[src/rtl/lsrc_pkg.sv]
// Shared types and helpers for the lsrc serial stimulus sequencer.
package lsrc_pkg;

   typedef enum logic [1:0] {
      IDLE  = 2'd0,
      SHIFT = 2'd1,
      DONE  = 2'd2
   } state_t;

   // Width of a counter that indexes `width` bit positions.
   function automatic int cnt_w(input int width);
      return (width < 2) ? 1 : $clog2(width);
   endfunction

endpackage

[src/rtl/lsrc_cnt.sv]
// Modulo-MOD counter (up or down) with load and a zero-state flag,
// used both as the bit-position counter and as the pass counter.
module lsrc_cnt #(
   parameter int W    = 3,
   parameter int MOD  = 8,
   parameter bit DOWN = 1'b0
) (
   input  logic         clock,
   input  logic         reset_n,
   input  logic         load,
   input  logic [W-1:0] load_val,
   input  logic         en,
   output logic         zero
);

   localparam logic [W-1:0] LAST = W'(MOD - 1);

   logic [W-1:0] cnt;

   always_ff @(posedge clock or negedge reset_n) begin
      if (!reset_n) begin
         cnt <= '0;
      end else if (load) begin
         cnt <= load_val;
      end else if (en) begin
         if (DOWN) cnt <= (cnt == '0) ? LAST : cnt - 1'b1;
         else      cnt <= (cnt == LAST) ? '0 : cnt + 1'b1;
      end
   end

   assign zero = (cnt == '0);

endmodule

[src/rtl/lsrc_seq.sv]
// Serial stimulus sequencer: replays a captured word LSB-first (count+1) times,
// then returns a_out to the programmable idle level.
module lsrc_seq
   import lsrc_pkg::*;
#(
   parameter int WIDTH = 8,
   parameter int REP_W = 4
) (
   input  logic             clock,
   input  logic             reset_n,
   input  logic             load_valid,
   output logic             load_ready,
   input  logic [WIDTH-1:0] load_data,
   input  logic [REP_W-1:0] load_count,
   input  logic             idle_val,
   input  logic             abort,
   output logic             a_out,
   output logic             a_valid,
   output logic             busy,
   output logic             done,
   output logic             aborted
);

   localparam int CW = cnt_w(WIDTH);

   state_t           state, state_n;
   logic [WIDTH-1:0] word, word_n;
   logic             a_out_n, a_valid_n, busy_n, done_n, aborted_n;
   logic             bit_load, bit_en, bit_zero;
   logic             pass_load, pass_en, pass_zero;

   // The word is kept rotated so the next bit to send is always word[0];
   // bit_cnt == 0 in SHIFT therefore marks the end of a pass.
   lsrc_cnt #(.W(CW), .MOD(WIDTH), .DOWN(1'b0)) u_bit_cnt (
      .clock    (clock),
      .reset_n  (reset_n),
      .load     (bit_load),
      .load_val (CW'(1)),
      .en       (bit_en),
      .zero     (bit_zero)
   );

   lsrc_cnt #(.W(REP_W), .MOD(2**REP_W), .DOWN(1'b1)) u_pass_cnt (
      .clock    (clock),
      .reset_n  (reset_n),
      .load     (pass_load),
      .load_val (load_count),
      .en       (pass_en),
      .zero     (pass_zero)
   );

   assign load_ready = (state == IDLE);

   // NOTE: every always_comb output gets a default first so no path leaves a latch.
   always_comb begin
      state_n   = state;
      word_n    = word;
      a_out_n   = idle_val;
      a_valid_n = 1'b0;
      busy_n    = 1'b0;
      done_n    = 1'b0;
      aborted_n = 1'b0;
      bit_load  = 1'b0;
      bit_en    = 1'b0;
      pass_load = 1'b0;
      pass_en   = 1'b0;
      case (state)
         IDLE: begin
            if (load_valid) begin
               state_n   = SHIFT;
               word_n    = {load_data[0], load_data[WIDTH-1:1]};
               a_out_n   = load_data[0];
               a_valid_n = 1'b1;
               busy_n    = 1'b1;
               bit_load  = 1'b1;
               pass_load = 1'b1;
            end
         end
         SHIFT: begin
            if (abort) begin
               state_n   = DONE;
               done_n    = 1'b1;
               aborted_n = 1'b1;
            end else if (bit_zero && pass_zero) begin
               state_n = DONE;
               done_n  = 1'b1;
            end else begin
               word_n    = {word[0], word[WIDTH-1:1]};
               a_out_n   = word[0];
               a_valid_n = 1'b1;
               busy_n    = 1'b1;
               bit_en    = 1'b1;
               pass_en   = bit_zero;
            end
         end
         DONE:    state_n = IDLE;
         default: state_n = IDLE;
      endcase
   end

   // NOTE: state is non-blocking so every register sees pre-edge values; the
   // pattern word is reset too, so no stale data survives a mid-stream reset.
   always_ff @(posedge clock or negedge reset_n) begin
      if (!reset_n) begin
         state   <= IDLE;
         word    <= '0;
         a_out   <= 1'b0;
         a_valid <= 1'b0;
         busy    <= 1'b0;
         done    <= 1'b0;
         aborted <= 1'b0;
      end else begin
         state   <= state_n;
         word    <= word_n;
         a_out   <= a_out_n;
         a_valid <= a_valid_n;
         busy    <= busy_n;
         done    <= done_n;
         aborted <= aborted_n;
      end
   end

endmodule

[config.mk]
export PLATFORM = asap7
export DESIGN_NAME = lsrc_seq
export DESIGN_NICKNAME = d
export VERILOG_FILES = /design/src/rtl/lsrc_pkg.sv /design/src/rtl/lsrc_cnt.sv /design/src/rtl/lsrc_seq.sv
export SDC_FILE = /design/constraint.sdc
export NUM_CORES = 1
export LEC_CHECK = 0
export CAP_MARGIN = 20
export CORE_AREA = 0.8 0.8 6.6 6.8
export CORNER = WC
export DETAILED_ROUTE_END_ITERATION = 8
export DIE_AREA = 0 0 7.4 7.6
export DONT_BUFFER_PORTS = 1
export PLACE_DENSITY = 0.76
export SETUP_SLACK_MARGIN = 5.0
export SLEW_MARGIN = 20
export SYNTH_ARGS = -nofsm -noshare
export SYNTH_HDL_FRONTEND = slang
export SYNTH_SLANG_ARGS = --single-unit
export TNS_END_PERCENT = 20
[constraint.sdc]
# times in ps, capacitances in fF
create_clock -name clock -period 670 [get_ports clock]
set_clock_uncertainty 15 [all_clocks]
set_input_delay 100.5 -clock clock [delete_from_list [all_inputs] [get_ports clock]]
set_output_delay 100.5 -clock clock [all_outputs]
set_load 5 [all_outputs]
# Yosys cells after proc, flatten, opt, wreduce, memory -nomap -nowiden
# Cells that the tools add are included.
[totals]
in_bits = 17
out_inout_bits = 6
register_bits = 21
elab_cells = 57
[op_classes]
reduce_logical = 9
eq_ne = 6
n_addsub = 2
n_mux = 32
[ops]
columns = ["op", "n"]
rows = [
  ["$mux W8", 3],
  ["$mux W1", 16],
  ["$pmux W8 S2", 1],
  ["$mux W4", 3],
  ["$mux W3", 3],
  ["$mux W2", 3],
  ["$ne A2 B2 Y1 const B", 3],
  ["$reduce_bool A2 Y1", 3],
  ["$logic_not A4 Y1", 1],
  ["$pmux W1 S2", 2],
  ["$pmux W2 S2", 1],
  ["$reduce_and A4 Y1", 1],
  ["$sub A4 B1 Y4 const B", 1],
  ["$add A3 B1 Y3 const B", 1],
  ["$eq A3 B3 Y1 const B", 1],
  ["$logic_not A3 Y1", 1],
  ["$ne A3 B3 Y1 const B", 1],
  ["$eq A2 B1 Y1 const B", 1],
  ["$logic_not A2 Y1", 1],
  ["$reduce_and A2 Y1", 1],
  ["$logic_and A1 B1 Y1", 1],
]

# Logic depth before layout (Yosys ltp)
[logic_depth]
word_depth = 7
ltp_mapped = 7
depth_no_buf = 5

# By module
# From an unflattened synthesis, not the netlist that was laid out.
[hier_totals]
cells_unflattened = 99
hier_area_um2 = 16.315
[by_module_without_submodules]
columns = ["mod", "area_per_inst_um2", "seq_area_each_um2", "n_inst", "cells_each"]
rows = [
  ["lsrc_seq", 9.812, 5.307, 1, 56],
  ["lsrc_cnt at u_pass_cnt", 3.514, 1.516, 1, 22],
  ["lsrc_cnt at u_bit_cnt", 2.989, 1.137, 1, 21],
]

# Worst setup path before layout
# OpenSTA, ideal clock, no wires.
[synth_path]
kind = "register -> register"
start = "reg u_pass_cnt.cnt[1]"
end = "reg u_pass_cnt.cnt[3]"
setup_ps = 10.9
synth_period_minus_slack_ps = 387.7
setup_slack_ps = 282.3
path_buffers = 2
arrival_ps = 361.8
required_time_ps = 644.1
stages_incl_launch_ff = 7
cell_sequence = "DFFASRHQNx1 AND4x1 OR5x1 BUFx3 OR3x1 AO32x1 BUFx3"
[synth_between]
elab_chain_len = 6
elab_cells_between_ends = 10
classes_between = "add/sub: 1; mux: 6; reduce/logical: 3"
[synth_lines]
columns = ["element", "line_no", "text"]
rows = [
  ["from (decl)", "lsrc_cnt.sv:18", "logic [W-1:0] cnt;"],
  ["from (signal assigned)", "lsrc_cnt.sv:24", "cnt <= load_val;"],
  ["from (signal assigned)", "lsrc_cnt.sv:26", "if (DOWN) cnt <= (cnt == '0) ? LAST : cnt - 1'b1;"],
  ["from (signal assigned)", "lsrc_cnt.sv:27", "else cnt <= (cnt == LAST) ? '0 : cnt + 1'b1;"],
  ["parallel branches: the longest is 6 deep, another holds $sub A4 B1 Y4", "-", ""],
]
# Parallel ways; which one is timed is not known. The select of a mux whose other input is x is not followed.
# A chain may end at the register's enable or synchronous reset.

# Worst setup path after layout
[layout_path]
start = "reg state[1]"
end = "reg busy"
[layout_between]
elab_chain_len = 2
elab_cells_between_ends = 3
classes_between = "eq/ne: 1; mux: 1; reduce/logical: 1"
[layout_lines]
columns = ["element", "line_no", "text"]
rows = [
  ["from (decl)", "lsrc_seq.sv:26", "state_t state, state_n;"],
  ["from (signal assigned)", "lsrc_seq.sv:113", "state <= state_n;"],
  ["$eq A2 B1 Y1 or $logic_not A2 Y1 (tied branches)", "-", ""],
  ["$pmux W1 S2 (*)", "-", ""],
  ["net a_valid_n", "lsrc_seq.sv:28", "logic a_out_n, a_valid_n, busy_n, done_n, aborted_n;"],
  ["to (signal assigned)", "lsrc_seq.sv:117", "busy <= busy_n;"],
  ["to (decl)", "lsrc_seq.sv:19", "output logic busy,"],
]
# Mark *: on every way through the listed nets, which the timed path passes. The rest lies on a longest branch.

==> metrics.md <==
| Metric | Value |
|---|---|
| Outcome | `complete, no violations` |
| Drc violations | `0` |
| 1st-pass router iterations | `2` |
| Syn Inst Count | `122` |
| Worst-skew pair later-pin latency | `68 ps` |
| Hold WC Path Type | `primary input to flip-flop` |
| Worst path slowest cell | `DFFASRHQNx1` |
| Fmax | `2.16 GHz` |
| Sequential area share after synthesis | `0.461` |
| Core Area | `34.3 µm²` |
| MaxCap Viol Count | `0` |
| CTS Buf Count | `3` |
| Most frequent cells in the layout | `DFFASRHQNx1 (21), TIEHIx1 (21), INVx1 (17)` |
| Worst setup path class | `flip-flop to flip-flop` |
| Reg-to-Reg Start | `state[1]` |
| CTS resizes | `0` |
| IO buf count | `0` |
| Worst-margin pin slew | `approximately 160 ps` |
| Largest net degree at the start of global routing | `22` |
| GRT overflow | `0` |
| Critical path launch point type | `flip-flop` |
| Share of cells above drive strength 1 | `0.188` |
| P&R area growth vs syn | `7.68%` |
| Gr usage total | `0.0680` |
| Worst EP arrival | `483 ps` |
| # diodes | `0` |
| Area of the die | `approximately 56 µm²` |
| CTS tree | `built` |
| TritonCTS sink count | `21` |
| CP Capture Type | `flip-flop` |
| ANT nets after route | `0` |
| Top-area cell type share of the netlist area | `0.461` |
| Fillers | `about 180` |
| Maximum VDD drop | `~4.2 mV` |
| RSZ-0062 raised after global routing | `false` |
| Die Ht | `roughly 7.6 µm` |
| Die width | `7.40 µm` |
| Critical path cell sequence | `INVx1, OR3x1, OA21x2, INVx2` |
| Iteration-0 DRC count of the detailed router | `44` |
| M3 WL | `149 µm` |
| Worst Hold Launch | `abort` |
| Area leader, netlist | `DFFASRHQNx1` |
| First-pass GRT wire length | `473 µm` |
| Peak per-stage delay on the critical path | `163 ps` |
| Clk buf depth | `2` |
| Required time of the critical path | `689 ps` |
| Post-synth cell types | `26` |
| RD Place Congestion | `0.489` |
| Row count | `22` |
| Max-slew violations | `0` |
| Tcrit/Tclk final | `0.693` |
| Via density | `6.32` |
| HPWL after DPL | `218 µm` |
| I/O pin count | `23` |
| Sum Neg Setup Slack | `0 ps` |
| FF+latch count, synth | `21` |
| Synthesized area | `17.3 µm²` |
| Avg WL per Cell | `1.59 µm` |
| Hold Fails Final Rpt | `0` |
| Crit. Startpoint | `state[1]` |
| H-tree depth | `1` |
| Clock slew at reported path FFs | `54 ps` |
| Power Dens Cells | `7380 nW/µm²` |
| Power, Total | `137 µW` |
| Synth top area cells | `DFFASRHQNx1 (46%), OA211x2 (7.4%), AO21x1 (5.6%), AOI21x1 (4.7%), AND3x1 (4.6%)` |
| DR vias | `between 1,000 and 1,500` |
| CTS root buf | `BUFx2` |
| Drt total wl | `about 280 µm` |
| Routed wl M4 | `24 µm` |
| Final worst path period need | `464 ps` |
| M2 WL | `95 µm` |
| Setup-failing EPs final | `0` |
| Max FO, Critical Path | `15` |
| Layout Nets | `151` |
| Slew margin rel. | `0.488` |
| Synth Warn # | `1` |
| Mapped Avg Cell Area | `0.142 µm²` |
| Pleak | `about 140 nW` |
| Vias in the first global route | `1,071` |
| Initial Utilization | `0.503` |
-- layer usage --
layer  track usage  share of wire
M2           0.152           0.34
M6               0              0
M3           0.138           0.53
M4          0.0227          0.085
M7               0              0
M5          0.0207          0.046
-- state kept, by name (all words and copies together), names as in the netlist --
register	flops
busy	1
u_pass_cnt.cnt	4
word	8
a_out	1
state	2
u_bit_cnt.cnt	3
aborted	1
done	1
-- cell usage after synthesis (all sizes together) --
library cell	n
OA211	11
AO221	2
AOI21	7
OR3	3
NAND2	3
AND2	4
OAI21	3
TIEHI	1
AND4	3
NAND3	2
BUF	14
INV	18
OR5	2
XNOR2	1
AO21	11
AO32	1
OR2	1
OA21	1
NOR2	1
NOR3	2
DFFASRHQN	21
AND3	9
XOR2	1
-- final timing paths --
check                          end  slack (ps)  cells past startpoint
max                           busy         206                      4
min                        aborted           5                      1
max reg2reg                   busy         206                      4
min reg2reg                word[6]          91                      3
max in group asynchronous  word[6]         578                      1
min in group asynchronous  word[2]          25                      1
-- metrics by stage --
stage / util / hold WS (ps) / cells / worst slack [ps] / cell area (µm²)
6_report: 0.542 / 5.24 / 177 / 206 / 18.6
3_5_place_dp: 0.531 / 57.8 / 172 / 214 / 18.2
4_1_cts: 0.542 / 4.36 / 177 / 206 / 18.6
5_1_grt: 0.542 / 0.555 / 177 / 182 / 18.6
2_1_floorplan: - / 57.3 / 142 / 282 / 18.1
3_3_place_gp: 0.531 / 57.9 / 172 / 221 / 18.2
-- worst max-delay path, delay by kind of cell, from the launching register on --
kind | cells | cell delay [ps]
AO/OA/AOI/OAI | 1 | 66
buffers and inverters | 2 | 87
flip-flops | 1 | 163
AND/OR/NAND/NOR | 1 | 96
-- area by class of cell --
class / count / area [µm²] / area share
flip-flops and latches: 21 / 7.96 / 0.428
inverters: 18 / 0.802 / 0.0431
repair buffers: 1 / 0.0729 / 0.00392
multi-input cells: 68 / 7.26 / 0.391
clock buffers: 4 / 0.292 / 0.0157
well taps: 44 / 1.28 / 0.0690
tie cells: 21 / 0.919 / 0.0494
-- power breakdown --
part	switching (mW)	total (mW)	internal, mW
Sequential	0.0114	0.0586	0.0471
Clock	0.00857	0.0133	0.00474
Combinational	0.0362	0.0652	0.0289
Total	0.0562	0.137	0.0808
-- cell families after synthesis --
kind of cell / share of synthesized area
buffers and inverters: 0.116
DFF: 0.461
other: 0.00253
and+or+nand+nor: 0.175
AOI/OAI and AO/OA: 0.227
xor gates and xnor gates: 0.0186
-- what timing repair did --
action,in CTS,in global routing
endpoints found under the hold margin,21,0
hold buffers,1,0
setup buffers,0,0
No activity file was read; power rests on OpenSTA's default activity.
